**src/rtl/d7s_scan_decoder.sv**
```systemverilog
// d7s_scan_decoder: captures a 3-digit multiplexed 7-segment scan into BCD frames.
// Define D7S_SCAN_HEX_EN to also decode the A-F segment patterns as hex digits.
module d7s_scan_decoder #(
  parameter int unsigned STABLE_CYC  = 4,
  parameter int unsigned TIMEOUT_CYC = 65535
) (
  input  logic        clk,
  input  logic        rst,
  input  logic [2:0]  transistor_in,
  input  logic [6:0]  seg_in,
  output logic [11:0] digit_bcd,
  output logic [2:0]  digit_err,
  output logic        frame_valid,
  input  logic        frame_ready,
  output logic        overrun,
  output logic        timeout
);

  localparam logic [7:0]  CAP_CNT  = 8'(STABLE_CYC - 2);
  localparam logic [7:0]  SAT_CNT  = 8'(STABLE_CYC - 1);
  localparam logic [19:0] IDLE_MAX = 20'(TIMEOUT_CYC - 1);

  logic [2:0]  t_s1, t_s2, t_prev;
  logic [6:0]  s_s1, s_s2, s_prev;
  logic [7:0]  stab_cnt;
  logic [19:0] idle_cnt;
  logic [11:0] slot_bcd;
  logic [2:0]  slot_err;
  logic [2:0]  cap_flag;
  logic        one_hot;
  logic        same;
  logic        cap;
  logic        full;
  logic        hit;
  logic [3:0]  dec_val;
  logic        dec_err;

  assign one_hot = (t_s2 == 3'b001) ||
                   (t_s2 == 3'b010) ||
                   (t_s2 == 3'b100);
  assign same = ({t_s2, s_s2} == {t_prev, s_prev});
  assign cap  = one_hot && same && (stab_cnt == CAP_CNT);
  assign full = &cap_flag;
  assign hit  = (|cap_flag) && !full &&
                (idle_cnt == IDLE_MAX);

  // Two-flop synchronizers plus the previous synchronized sample.
  always_ff @(posedge clk) begin
    if (rst) begin
      t_s1   <= '0;
      t_s2   <= '0;
      t_prev <= '0;
      s_s1   <= '0;
      s_s2   <= '0;
      s_prev <= '0;
    end else begin
      t_s1   <= transistor_in;
      t_s2   <= t_s1;
      t_prev <= t_s2;
      s_s1   <= seg_in;
      s_s2   <= s_s1;
      s_prev <= s_s2;
    end
  end

  // Stability counter, saturates once a digit is captured.
  always_ff @(posedge clk) begin
    if (rst) begin
      stab_cnt <= '0;
    end else if (!(one_hot && same)) begin
      stab_cnt <= '0;
    end else if (stab_cnt != SAT_CNT) begin
      stab_cnt <= stab_cnt + 8'd1;
    end
  end

  // Segment pattern to digit lookup.
  always_comb begin
    dec_val = 4'hF;
    dec_err = 1'b0;
    unique case (s_s2)
      7'h3F: dec_val = 4'h0;
      7'h06: dec_val = 4'h1;
      7'h5B: dec_val = 4'h2;
      7'h4F: dec_val = 4'h3;
      7'h66: dec_val = 4'h4;
      7'h6D: dec_val = 4'h5;
      7'h7D: dec_val = 4'h6;
      7'h07: dec_val = 4'h7;
      7'h7F: dec_val = 4'h8;
      7'h6F: dec_val = 4'h9;
`ifdef D7S_SCAN_HEX_EN
      7'h77: dec_val = 4'hA;
      7'h7C: dec_val = 4'hB;
      7'h39: dec_val = 4'hC;
      7'h5E: dec_val = 4'hD;
      7'h79: dec_val = 4'hE;
      7'h71: dec_val = 4'hF;
`endif
      default: dec_err = 1'b1;
    endcase
  end

  // Slot capture, captured flags, idle timer and timeout pulse.
  always_ff @(posedge clk) begin
    if (rst) begin
      slot_bcd <= '0;
      slot_err <= '0;
      cap_flag <= '0;
      idle_cnt <= '0;
      timeout  <= 1'b0;
    end else begin
      timeout <= hit;
      if (full || hit) begin
        cap_flag <= cap ? t_s2 : 3'b000;
      end else if (cap) begin
        cap_flag <= cap_flag | t_s2;
      end
      if (cap || hit || (cap_flag == 3'b000)) begin
        idle_cnt <= '0;
      end else begin
        idle_cnt <= idle_cnt + 20'd1;
      end
      for (int i = 0; i < 3; i++) begin
        if (cap && t_s2[i]) begin
          slot_bcd[4*i +: 4] <= dec_val;
          slot_err[i]        <= dec_err;
        end
      end
    end
  end

  // Frame output register with valid/ready and sticky overrun.
  always_ff @(posedge clk) begin
    if (rst) begin
      digit_bcd   <= '0;
      digit_err   <= '0;
      frame_valid <= 1'b0;
      overrun     <= 1'b0;
    end else if (full) begin
      digit_bcd   <= slot_bcd;
      digit_err   <= slot_err;
      frame_valid <= 1'b1;
      if (frame_valid && !frame_ready) begin
        overrun <= 1'b1;
      end
    end else if (frame_valid && frame_ready) begin
      frame_valid <= 1'b0;
    end
  end

endmodule

```
**config.mk**
```make
export PLATFORM = ihp-sg13g2
export DESIGN_NAME = d7s_scan_decoder
export DESIGN_NICKNAME = d
export VERILOG_FILES = /design/src/rtl/d7s_scan_decoder.sv
export SDC_FILE = /design/constraint.sdc
export NUM_CORES = 1
export LEC_CHECK = 0
export BUFFER_PORTS_ARGS = -buffer_cell sg13g2_buf_2
export CAP_MARGIN = 20
export CORE_AREA = 24 24 203 206
export DETAILED_ROUTE_END_ITERATION = 8
export DIE_AREA = 0 0 227 230
export PLACE_DENSITY = 0.44
export SLEW_MARGIN = 20
export SYNTH_ARGS = -nofsm -noshare
export SYNTH_HDL_FRONTEND = slang
export SYNTH_SLANG_ARGS = --single-unit
```
**constraint.sdc**
```tcl
create_clock -name clk -period 4.4 [get_ports clk]
set_clock_uncertainty 0.15 [all_clocks]
set_input_delay 1.32 -clock clk [delete_from_list [all_inputs] [get_ports clk]]
set_output_delay 1.32 -clock clk [all_outputs]
set_load 0.02 [all_outputs]
```
### Yosys cells after proc, flatten, opt, wreduce, memory -nomap -nowiden

Cells that the tools add are included.

* reduce and logical (&&, ||, !) cells: 25
* equal/unequal tests: 17
* muxes and demuxes: 7
* add/subtract/negate cells: 2
* bitwise operators: 2

Operators by type and width (count)
* $eq A7 B7 Y1 const B: 7
* $pmux W4 S10: 1
* $add A20 B1 Y20 const B: 1
* $eq A20 B16 Y1 const B: 1
* $eq A7 B3 Y1 const B: 2
* $eq A10 B10 Y1: 1
* $reduce_or A10 Y1: 1
* $logic_and A1 B1 Y1: 9
* $mux W3: 3
* $add A8 B1 Y8 const B: 1
* $eq A8 B2 Y1 const B: 1
* $ne A8 B2 Y1 const B: 1
* $eq A7 B6 Y1 const B: 1
* $logic_or A1 B1 Y1: 5
* $reduce_and A4 Y1: 1
* $reduce_bool A2 Y1: 2
* $reduce_or A2 Y1: 2
* $eq A3 B1 Y1 const B: 1
* $eq A3 B2 Y1 const B: 1
* $eq A3 B3 Y1 const B: 1
* $logic_not A3 Y1: 1
* $mux W1: 3
* $or A3 B3 Y3: 1
* $reduce_and A3 Y1: 1
* 3 further kinds: 4

* bits in registers: 94
* bits of input ports: 13
* logic and storage cells: 73
* output and inout bits: 18

### Depth between registers and ports, before layout

Gate-level depths: netlist of run 1.

* depth after elaboration: 8
* mapped depth: 8
* gate-level depth less buffers: 6

### Worst setup path after synthesis of run 1

OpenSTA, ideal clock, no wires.

* kind: in2reg
* start point: input port rst
* end point: register cap_flag[2]
* buffers on the path: 3
* arrival: 1771 ps
* stages: 4
* setup slack: 2353 ps
* required time: 4124 ps
* setup time: 126 ps
* cells stage by stage: buf_1 -> buf_1 -> buf_1 -> a21oi_1

RTL lines
* from (decl): RTL line 8 `input logic rst,`
* to (signal assigned): RTL line 115 `cap_flag <= cap ? t_s2 : 3'b000;`
* to (signal assigned): RTL line 117 `cap_flag <= cap_flag | t_s2;`
* to (decl): RTL line 29 `logic [2:0] cap_flag;`

No word-level cell between the ends.

### Final worst setup path of run 1

* start point: register digit_err[0]
* end point: output port digit_err[0]

RTL lines
* from (decl): RTL line 12 `output logic [2:0] digit_err,`
* from (signal assigned): RTL line 142 `digit_err <= slot_err;`

No word-level cell between the ends.

==> results.md, run 1 <==
- The flow ran to the end, but the final reports show violations.
- The final reports fail on fanout limit.
- After detailed routing, the average wire length per cell comes to 20.20 um.
- The post-synthesis instance total is 404.
- The final critical-path share of the clock period is 46.79%.
- The Metal4 usage in global routing is 0%.
- Setup violations remaining at the end of the flow were counted as 0.
- Compared with the post-synthesis result, the final layout area differs by 21.80%.
- The type of the worst setup path is flop to primary output.
- The DRC violation count after routing is 0.
- The launching element type of the critical path is a flop.
- The share of the core filled with cells in the final layout is 28.98%.
- The CTS tree is built.
- Entering global routing, the biggest net connects 17 pins.
- The aggregate negative setup slack is 0 ps.
- The share of cells above drive strength 1 is 9.541%.
- The library cell occupying the most area in the post-synthesis netlist is dfrbpq_1.
- The total number of H-tree levels is 4.
- The floorplan step set the die width to 227 um.
- dfrbpq_1 is the most common cell in the netlist.
- The slowest stage cell on the critical path is dfrbpq_1.
- The global routing usage summed across all routing layers is 3.075%.
- The first-pass GRT wire length is 18030 um.
- The HPWL after detailed placement is 8323 um.
- The die area is 52210 um2.
- The initial detailed-routing violation count is 79.
- In this run the vertical extent of the chip is 230 um.
- The worst max-slew margin expressed relative to the limit is 83.27%.
- The number of buffers inserted for hold repair after clock tree synthesis is 0.
- Metal2 is the most crowded layer.
- The commonest cells after synthesis are dfrbpq_1 (94), nand2_1 (50), nor2_1 (50), nor2b_1 (41), a21oi_1 (29).
- The number of global-route vias before repair was 2991.
- In this run, CTS created clock tree buffers numbering 17.
- The number of buffers and inverters on the critical path is 1.
- The global placer's final weighted congestion is 0.4934.
- The hold violation total from the final report is 0.
- The family with the most delay on the worst path is flip-flops.
- The well-tap cell count is 0.
- In this run the core area contains 47 standard-cell rows.
- The top cell type by area accounts for 61.01% of the synthesized area.
- For this run, global-route usage on Metal2 was measured as 7.411%.
- The number of antenna violations at the first check in global routing is 0.
- The maximum fanout along the worst path is 2.
- The synthesized design contains 94 register bits.
- On the final layout, the worst hold slack is 107.1 ps.
- The count of nets left with antenna violations once routing finished came out at 0.
- The kind of capture point of the worst setup path is a primary output.
- The synthesized netlist occupies a cell area of 7548 um2.
- The max-fanout violation count is 1.
- For this run, the number of Yosys warnings is 1.
- Data on the critical path is required at its endpoint by 2930 ps.
- The count of inserted antenna diode cells is 0.
- The path class of the tightest hold or removal check is flop to flop.
- The clock period minus worst slack is 2059 ps.
- Once the clock tree was built, the setup fixing pass inserted 0 buffers.
- For this design the ratio of total power to cell area is 218.1 nW/um2.
- In this run the tool buffered the top-level ports with 30 buffer cells.
- Wires add up to 11010 um.
- For the worst-skew pair, the clock arrives at the later sink with an insertion delay of 300 ps.
- The final max-slew violation count is 0.
- Setup repair after global routing left no endpoint under its margin.
- For the pin with the worst max-slew slack, the measured transition is 419.4 ps.
- At the worst endpoint, the arrival time is 590 ps.
- The most used flip-flop cell after synthesis is dfrbpq_1.
- By area the synthesized netlist is led by dfrbpq_1 (61%), nor2b_1 (4.9%), nand2_1 (4.8%).
- The final net count is 558.
- Max-cap violations in this run came to 0.
- Counting distinct cell types in the post-synthesis netlist gives 30.
- 31 I/O pins were placed.
- The total power of the final layout is 2.005 mW.
- The clock passes through at most 2 buffers.
- Of the synthesized area, sequential elements account for 61.01%.
- Walking the worst path, the cells encountered are buf_2.
- The largest single stage delay on the critical path is 190 ps.
- The worst-case IR drop observed on VDD is 3.462 mV.
- The via count of the routed design is 2792.
- The number of clock sinks seen by CTS is 94.
- After clock tree synthesis, the clock-pin slew on the worst setup and hold paths is 30 ps.
- The number of vias per cell is 5.123.
- The maximum achievable frequency is 0.4858 GHz.
- In this run the mean area of a mapped cell was 18.68 um2.
- The detailed-routing iteration count for the pre-antenna-repair pass is 4.
- The starting density of the core is 23.79%.
- The core region is 31720 um2.
- The number of gates resized after CTS was 0.
- Summed over all cells, the static leakage comes to 1443 nW.
- The global routing usage on Metal3 is 5.135%.
- In this run the clock root is driven by a buf_8.
- For this run the aggregate overflow at the end of global routing stands at 0.
## cell families after synthesis
kind of cell | share of synthesized area [%]
simple gates | 23.75
flops | 61.01
compound gates | 5.119
xor+xnor | 6.154
buf+inv | 3.149
mux | 0.7212
other cells | 0.09616
## layer usage
metal / vias to the layer above / wire length [um]
Metal4: 0 / 41
Metal5: - / 0
Metal2: 1187 / 5956
Metal3: 10 / 5014
Metal1: 1595 / -
## path summary, 6_finish.rpt
check | start | endpoint | slack [ps] | cells past startpoint
max reg2reg | s_s2[4] | slot_bcd[7] | 2550 | 7
min reg2reg | s_s1[0] | s_s2[0] | 110 | 1
max | digit_err[0] | digit_err[0] | 2340 | 1
min | s_s1[0] | s_s2[0] | 110 | 1
## cell type report
cell class,instances,area (um2)
Clock inverter,2,10.89
Sequential cell,94,4605
Clock buffer,17,749.3
Timing Repair Buffer,49,410.1
Tie cell,94,682.2
Inverter,7,38.10
Fill cell,2144,22530
Multi-Input combinational cell,282,2698
## flip-flops by register name, summed over array words and instances (netlist names), 7 cells and up
signal,count
s_prev,7
s_s2,7
idle_cnt,20
s_s1,7
stab_cnt,8
digit_bcd,12
slot_bcd,12
## worst register-to-register path: cells and delay by family, from the launching register on
family                 cells  stage delay, ps
AND/OR/NAND/NOR            4             810
flip-flops                 1             270
buffers and inverters      1             210
multiplexers               1             160
XOR/XNOR                   1             130
## cell usage in the layout (no fill, tap or decap), types with 8 or more instances in the layout
master	count
xnor2_1	14
dfrbpq_1	94
nand2_1	50
nand3_1	13
nand2b_1	8
nand4_1	13
buf_16	16
buf_1	19
inv_1	9
tiehi	94
nor3_1	10
a21oi_1	29
nor2b_1	41
nor2_1	50
xor2_1	18
buf_2	30
and2_1	8
## power by group
part           total [mW]  internal, mW  switching, mW
sequential           1.17          1.17        0.00475
clock               0.798         0.545          0.252
combinational      0.0345        0.0133         0.0211
total                2.01          1.73          0.278
## through the flow
step                      setup WS [ps]  instance area [um2]  instances
after CTS                          2301                 9194        545
after global routing               2284                 9194        545
after detailed placement           2052                 8433        526
after floorplan                    2353                 8223        497
final                              2341                 9194        545
after global placement             2059                 8433        526
Note: power is estimated with default switching activity, not from simulation.
==> inputs of run 2 (changes only) <==
Clock period 4.4 ns to 2 ns, I/O delays scaled along.
==> run 2 against run 1 <==
The run still ends with fanout limit unresolved; via count up 0.14%; total power increased by 120%; count of clock-buffer cells in the layout is the same; wire length up 1.3%; register-to-register slack worse by 2300 ps; non-clock buffer count is 3 higher; critical path type is now flop to flop; largest power group unchanged; highest routed layer is now Metal5.
==> results.md, run 2 (synthesized netlist as in run 1, its figures left out) <==
- Data arrives at the worst endpoint at 1780 ps.
- The die covers 52210 um2.
- The wire length per cell is 20.35 um.
- For the worst setup path, the data required time is 2020 ps.
- Counting stages on the worst path, the most repeated cell is nand4_1.
- VDD sags by at most 17.00 mV.
- The kind of capture point of the worst setup path is a flop.
- At the placement stage, the worst setup path has a slack of 236.7 ps.
- The source of the worst register-to-register timing path is s_s2[4].
- Summed over all failing endpoints, the final setup total negative slack is 0 ps.
- TritonCTS built the clock tree.
- The count of inserted antenna diode cells is 0.
- The final-report setup violation count is 0.
- In this run the register-to-register setup slack is 240 ps.
- The maximum root-to-sink buffer count is 2.
- The chip width is 227 um.
- The largest net degree at the start of global routing is 17.
- The number of buffers and inverters on the critical path is 1.
- The HPWL after detailed placement is 8516 um.
- Measured in cells, the most critical reg-to-reg path has a length of 7.
- The clock drives 94 sinks.
- The checks that failed: fanout limit.
- The fill cell instance count of the final layout is 2119.
- For this floorplan the total number of well-tap instances is 0.
- The layout overhead on the synthesized area is 22.12%.
- The clock root buffer is buf_8.
- The register with the most flip-flops in the layout has 20 of them.
- The detail route stage leaves a number of antenna-violating nets equal to 0.
- The top cell types in the final layout, fill and taps aside, are dfrbpq_1 (94), tiehi (94), nand2_1 (50), nor2_1 (50), nor2b_1 (41).
- The detailed-routing iteration count for the pre-antenna-repair pass is 4.
- The worst max-slew margin expressed relative to the limit is 88.26%.
- The total detailed-routing wirelength is 11150 um.
- The first-pass GRT wire length is 18310 um.
- Of the total power, registers draw 58.4%.
- Walking the worst path, the cells encountered are xnor2_1 -> nand4_1 -> nor4_2 -> nand4_1 -> buf_1 -> nand2b_1 -> a21oi_1.
- Buffers inserted to repair hold after CTS numbered 0.
- Summed over all cells, the static leakage comes to 1444 nW.
- In this run, CTS created clock tree buffers numbering 17.
- In the routed design, unresolved DRC markers number 0.
- The height of the chip is 230 um.
- The power density over the cells is 479.0 nW/um2.
- The slowest stage cell on the critical path is nand4_1.
- During I/O placement, the number of pins put on the boundary was 31.
- The worst-skew pair later-pin latency is 300 ps.
- The share of cells above drive strength 1 is 9.672%.
- The design draws 4.415 mW.
- The number of antenna violations at the first check in global routing is 0.
- In this run the number of H-tree levels came out at 4.
- In this run the critical register-to-register path is captured at slot_bcd[3].
- Clock-pin slew was measured on the worst setup and hold paths at 30 ps.
- Dividing the final minimum period by the clock period gives 88.07%.
- The net switching power of the design is 615.4 uW.
- The internal power of the cells totals 3.798 mW.
- The area occupied by registers is 4605 um2.
- The hold violation total from the final report is 0.
- Net switching is 13.94% of the power.
- The initial detailed-routing violation count is 88.
- The clock power share is 39.8%.
- The type of the worst setup path is flop to flop.
- The number of stages on the worst hold path is 1.
- The slack of the critical path is 238.7 ps.
- The number of I/O port buffers is 30.
- The starting density of the core is 23.79%.
- At the end of the flow, the number of nets in the layout was 561.
- The slew at the pin closest to its max-slew limit is 294.5 ps.
- The global placer's final weighted congestion is 0.4938.
- Setup repair after global routing left no endpoint under its margin.
- Among cell families on the critical path, the largest total delay comes from simple AND/OR/NAND/NOR gates.
- Counting flops per register, the top entry is idle_cnt.
- The number of global-route vias before repair came to 3026.
- The maximum fanout along the worst path is 8.
- The number of gates given a new drive strength after cts is 0.
- The total overflow left after global routing is 0.
- Global routing consumed, over all layers together, 3.095% of the routing resources.
- The clock period minus worst slack is 1761 ps.
- The multi-input logic area is 2698 um2.
- The routed layout has 2796 vias.
- Dividing the detail-routed via count by the number of cells gives 5.102.
- The floorplan has 47 rows.
- The maximum achievable frequency is 0.5678 GHz.
- The worst setup path is launched from a flop.
- The flow ran to the end, but the final reports show violations.
- Max-cap violations in this run came to 0.
- The largest registers in the layout are idle_cnt: 20 flops, digit_bcd: 12 flops, slot_bcd: 12 flops.
- The max-fanout violation count is 1.
- On the worst path, the slowest cell contributes a delay of 330 ps.
- The total setup buffers inserted after CTS is 0.
- The area of the placeable core is 31720 um2.
- The worst hold path startpoint is s_s1[1].
- In this run the worst hold path is classified as flop to flop.
- The final max-slew violation count is 0.
- Combinational cells account for 1.7% of the total power.
- The worst hold path terminates at s_s2[1].
run 2: cell count changes in the layout (fill, tap and decap cells not counted), sizes merged:
| cell | delta |
|---|---|
| buf | +3 |
run 2: worst max path at each step:
stage / to / cells after the start / slack [ps] / start
floorplan: slot_bcd[11] / 8 / 610 / s_s2[4]
global placement: slot_bcd[2] / 7 / 300 / s_s2[4]
detailed placement: slot_bcd[2] / 7 / 240 / s_s2[4]
CTS: slot_bcd[3] / 7 / 230 / s_s2[4]
global route: slot_bcd[3] / 7 / 70 / s_s2[4]
finish: slot_bcd[3] / 7 / 240 / s_s2[4]
run 2: layout make-up:
class	instances	area share, %
Tie cell	94	7.402
Clock buffer	17	8.130
Multi-Input combinational cell	282	29.27
Timing Repair Buffer	52	4.705
Sequential cell	94	49.96
Inverter	7	0.4134
Clock inverter	2	0.1181
run 2: power by group through the flow:
stage | Clock [mW] | Combinational (mW) | Sequential (mW)
floorplan | 0 | 0.0613 | 2.60
global placement | 0 | 0.0749 | 2.60
CTS | 1.80 | 0.0755 | 2.58
global route | 1.88 | 0.0883 | 2.58
detailed placement | 0 | 0.0754 | 2.60
finish | 1.76 | 0.0771 | 2.58
run 2: metal layers:
metal   GRT usage, %  wire (um)  up-vias
Metal3         5.181       4966       19
Metal4             0         41        2
Metal5             0          6        -
Metal1             -          -     1601
Metal2         7.445       6136     1174
run 2: metrics by stage:
| step | utilization [%] | hold WS (ps) | cell area, um2 | instances |
|---|---|---|---|---|
| finish | 29.06 | 107.1 | 9217 | 548 |
| global route | 29.06 | 113.2 | 9217 | 548 |
| CTS | 29.06 | 108.4 | 9217 | 548 |
| detailed placement | 26.66 | 100.3 | 8457 | 529 |
| global placement | 26.66 | 100.6 | 8457 | 529 |
| floorplan | - | 96.36 | 8223 | 497 |
==> inputs of run 3 (changes only) <==
Settings changed: ABC_AREA from default to 1, CELL_PAD_IN_SITES_DETAIL_PLACEMENT from default to 0, CELL_PAD_IN_SITES_GLOBAL_PLACEMENT from default to 1, CORE_AREA 24 24 203 206 to 24 24 207 210, DIE_AREA 0 0 227 230 to 0 0 231 234, PLACE_DENSITY 0.44 to 0.51.
==> run 3 against run 2 <==
The run still ends with fanout limit unresolved; wire length is 12% higher; register-to-register slack better by 210 ps; synthesized area rose by 5.1%; final cell count rose by 19%; critical path depth rose by 3; core utilization grew 0.12 points; setup slack improved by 210 ps; critical endpoint is now idle_cnt[18]; largest power group unchanged.
==> results.md, run 3 <==
- In the layout the commonest cells are dfrbpq_1 (94), tiehi (94), nand2_1 (91).
- The fill cell instance count of the final layout is 2259.
- Derived from the worst setup path, the maximum achievable clock frequency is 0.6461 GHz.
- 31 I/O pins were placed.
- The area of the placeable core is 33180 um2.
- The sequential element share of the synthesized area is 58.04%.
- The layout overhead on the synthesized area is 22.02%.
- The clock passes through at most 2 buffers.
- The share of cells above drive strength 1 is 9.509%.
- The chip width is 231 um.
- The tool flagged a number of max-cap violations equal to 0.
- By instance count, the leading cell after synthesis is dfrbpq_1.
- The number of gates given a new drive strength after cts is 0.
- The clock root buffer is buf_8.
- The via count of the routed design is 3228.
- CTS saw 94 sinks.
- The run finished, with violations left.
- The arrival time of the worst setup path is 1570 ps.
- Setup repair after global routing left no endpoint under its margin.
- The fraction of synthesized cell area taken by the top area cell type is 58.04%.
- The worst-skew pair later-pin latency is 300 ps.
- The post-route standard cell area excluding fillers is 9682 um2.
- Power comes to 4.437 mW.
- The DRC violation count after routing is 0.
- The library cell occupying the most area in the post-synthesis netlist is dfrbpq_1.
- The count of inserted antenna diode cells is 0.
- Across the placement rows, the number of tap cells is 0.
- For this block, the routed nets add up to 12490 um of wire.
- The checks that failed: fanout limit.
- The final-report setup violation count is 0.
- The leakage power is 1501 nW.
- After layout, the minimum clock period comes to 1548 ps.
- Dividing the synthesized area by the synthesized cell count gives 15.77 um2.
- The die area is 54050 um2.
- The first global-routing pass estimated 20480 um of wire.
- The pre-antenna-repair detailed-routing pass consisted of 4 iterations.
- The count of unique library cells instantiated by Yosys is 25.
- The total number of H-tree levels is 4.
- The number of I/O port buffers is 30.
- Once detailed placement completed, the half-perimeter wirelength came to 9743 um.
- Power spread over the standard cell area amounts to 458.3 nW/um2.
- The flip-flop count of the largest register, all copies and words added is 20.
- The floorplan has 48 rows.
- Global routing finished with a remaining overflow of 0.
- The number of buffers inserted for hold repair after clock tree synthesis is 0.
- The register with the most flip-flops is idle_cnt.
- Summing all placed instances gives a cell area of 8921 um2.
- The floorplan step set the die height to 234 um.
- The Yosys warning count is 1.
- The hold violation total from the final report was 0.
- Summing all multi-input logic gate instances after layout gives 2865 um2.
- The number of antenna violations at the first check in global routing came to 0.
- The clock slew at the register clock pins of the worst setup and hold paths is 30 ps.
- After synthesis the netlist holds a flip-flop and latch count of 94.
- For this configuration, the core starts out at a cell density of 23.91%.
- The number of global-route vias before repair is 3445.
- The worst setup path is launched from a flop.
- The class of the tightest hold or removal check is flop to flop.
- Summing all flip-flop and latch instances after layout gives 4605 um2.
- The worst-case vdd ir drop is 3.266 mV.
- After synthesis, the most frequently instantiated cells are dfrbpq_1 (94), nand2_1 (91), nor2_1 (66), inv_1 (62), nor2b_1 (34).
- After synthesis the cells add up to 7934 um2.
- Routability-driven placement finished with a final weighted congestion of 0.4931.
- Headroom to the max-slew limit came out at 87.40%.
- The initial detailed-routing violation count is 82.
- In the finished design, the share of the clock period the worst path needs comes to 77.39%.
- Dividing the detail-routed wire length by the instance count gives 19.15 um.
- Clock tree synthesis inserted a total of 17 buffers.
- The global routing usage summed across all routing layers is 3.310%.
- Synthesis handed over a netlist of 503 instances.
- The max-fanout violation count is 1.
- For the worst setup path, the data required time is 2030 ps.
- The type of the worst setup path is flop to flop.
- By area the synthesized netlist is led by dfrbpq_1 (58%), nand2_1 (8.3%), nor2_1 (6.0%).
- The largest net degree at the start of global routing is 17.
- The CTS tree is built.
- The largest registers in the layout are idle_cnt: 20 flops, digit_bcd: 12 flops, slot_bcd: 12 flops.
- In the routed layout, each cell is associated on average with a via count of 4.951.
- Among all flip-flop cells after synthesis, the most frequent one is dfrbpq_1.
- After routing, the total negative slack on setup checks comes to 0 ps.
- The total setup buffers inserted after CTS is 0.
- In this run the remaining antenna-violating nets after routing total 0.
- The final max-slew violation count is 0.
- The kind of capture point of the worst setup path is a flop.
- At the end of the flow, the number of nets in the layout was 665.
- The maximum fanout along the worst path is 8.
- At the pin with the least slew margin, the transition time is 315.8 ps.
run 3: changes by cell type in the layout (fill, tap and decap cells not counted), moves of 12 or more:
| cell | before | now |
|---|---|---|
| nor3_1 | 10 | 23 |
| nor2_1 | 50 | 66 |
| o21ai_1 | 4 | 20 |
| inv_1 | 9 | 64 |
| xor2_1 | 18 | 6 |
| nand2_1 | 50 | 91 |
run 3: path summary, 6_finish.rpt:
check	from	endpoint	slack (ps)	cells past startpoint
worst max-delay path	s_s2[1]	idle_cnt[18]	450	10
worst min-delay path	s_s1[3]	s_s2[3]	110	1
worst max register to register	s_s2[1]	idle_cnt[18]	450	10
worst min register to register	s_s1[3]	s_s2[3]	110	1
run 3: through the flow:
step / setup WS (ps) / util [%] / hold slack, ps / instances
after detailed placement: 370.9 / 26.89 / 98.61 / 633
after global placement: 354.0 / 26.89 / 100.2 / 633
after global routing: 195.0 / 29.18 / 113.4 / 652
after floorplan: 668.0 / - / 96.36 / 596
final: 452.2 / 29.18 / 106.3 / 652
after CTS: 397.8 / 29.18 / 106.8 / 652
run 3: cells by family (layout without fill, tap and decap cells):
| logic type | Yosys count | count (layout) | share of synthesized area [%] |
|---|---|---|---|
| flops | 94 | 94 | 58.04 |
| xor+xnor | 14 | 14 | 2.561 |
| buf+inv | 77 | 133 | 5.763 |
| simple gates | 267 | 267 | 27.83 |
| compound gates | 50 | 50 | 5.717 |
| other cells | 1 | 94 | 0.09147 |
run 3: power by group:
group | total (mW) | switching, mW | internal [mW]
registers | 2.58 | 0.00999 | 2.57
clock network | 1.77 | 0.566 | 1.20
logic | 0.0908 | 0.0599 | 0.0309
run 3: area by class of cell:
| type | instances | share of cell area, % |
|---|---|---|
| Inverter | 64 | 3.636 |
| Tie cell | 94 | 7.046 |
| Clock inverter | 2 | 0.1124 |
| Multi-Input combinational cell | 331 | 29.59 |
| Clock buffer | 17 | 7.740 |
| Sequential cell | 94 | 47.56 |
| Timing Repair Buffer | 50 | 4.310 |
run 3: layer usage:
metal   GRT usage [%]  wire length [um]  up-vias
Metal3          6.086              6130       20
Metal4              0                97        0
Metal1              -                 -     1858
Metal5              0                 0        -
Metal2          7.249              6261     1350
run 3: critical path, cell delays in order, from the launching register on:
cell and delay, ps:
dfrbpq_1 220, inv_1 90, nand2_1 60, o21ai_1 80, nor2_1 80, nand2_1 70, nor2_2 100, nand3_1 150
nand3_1 150, buf_1 190, nor2_1 70
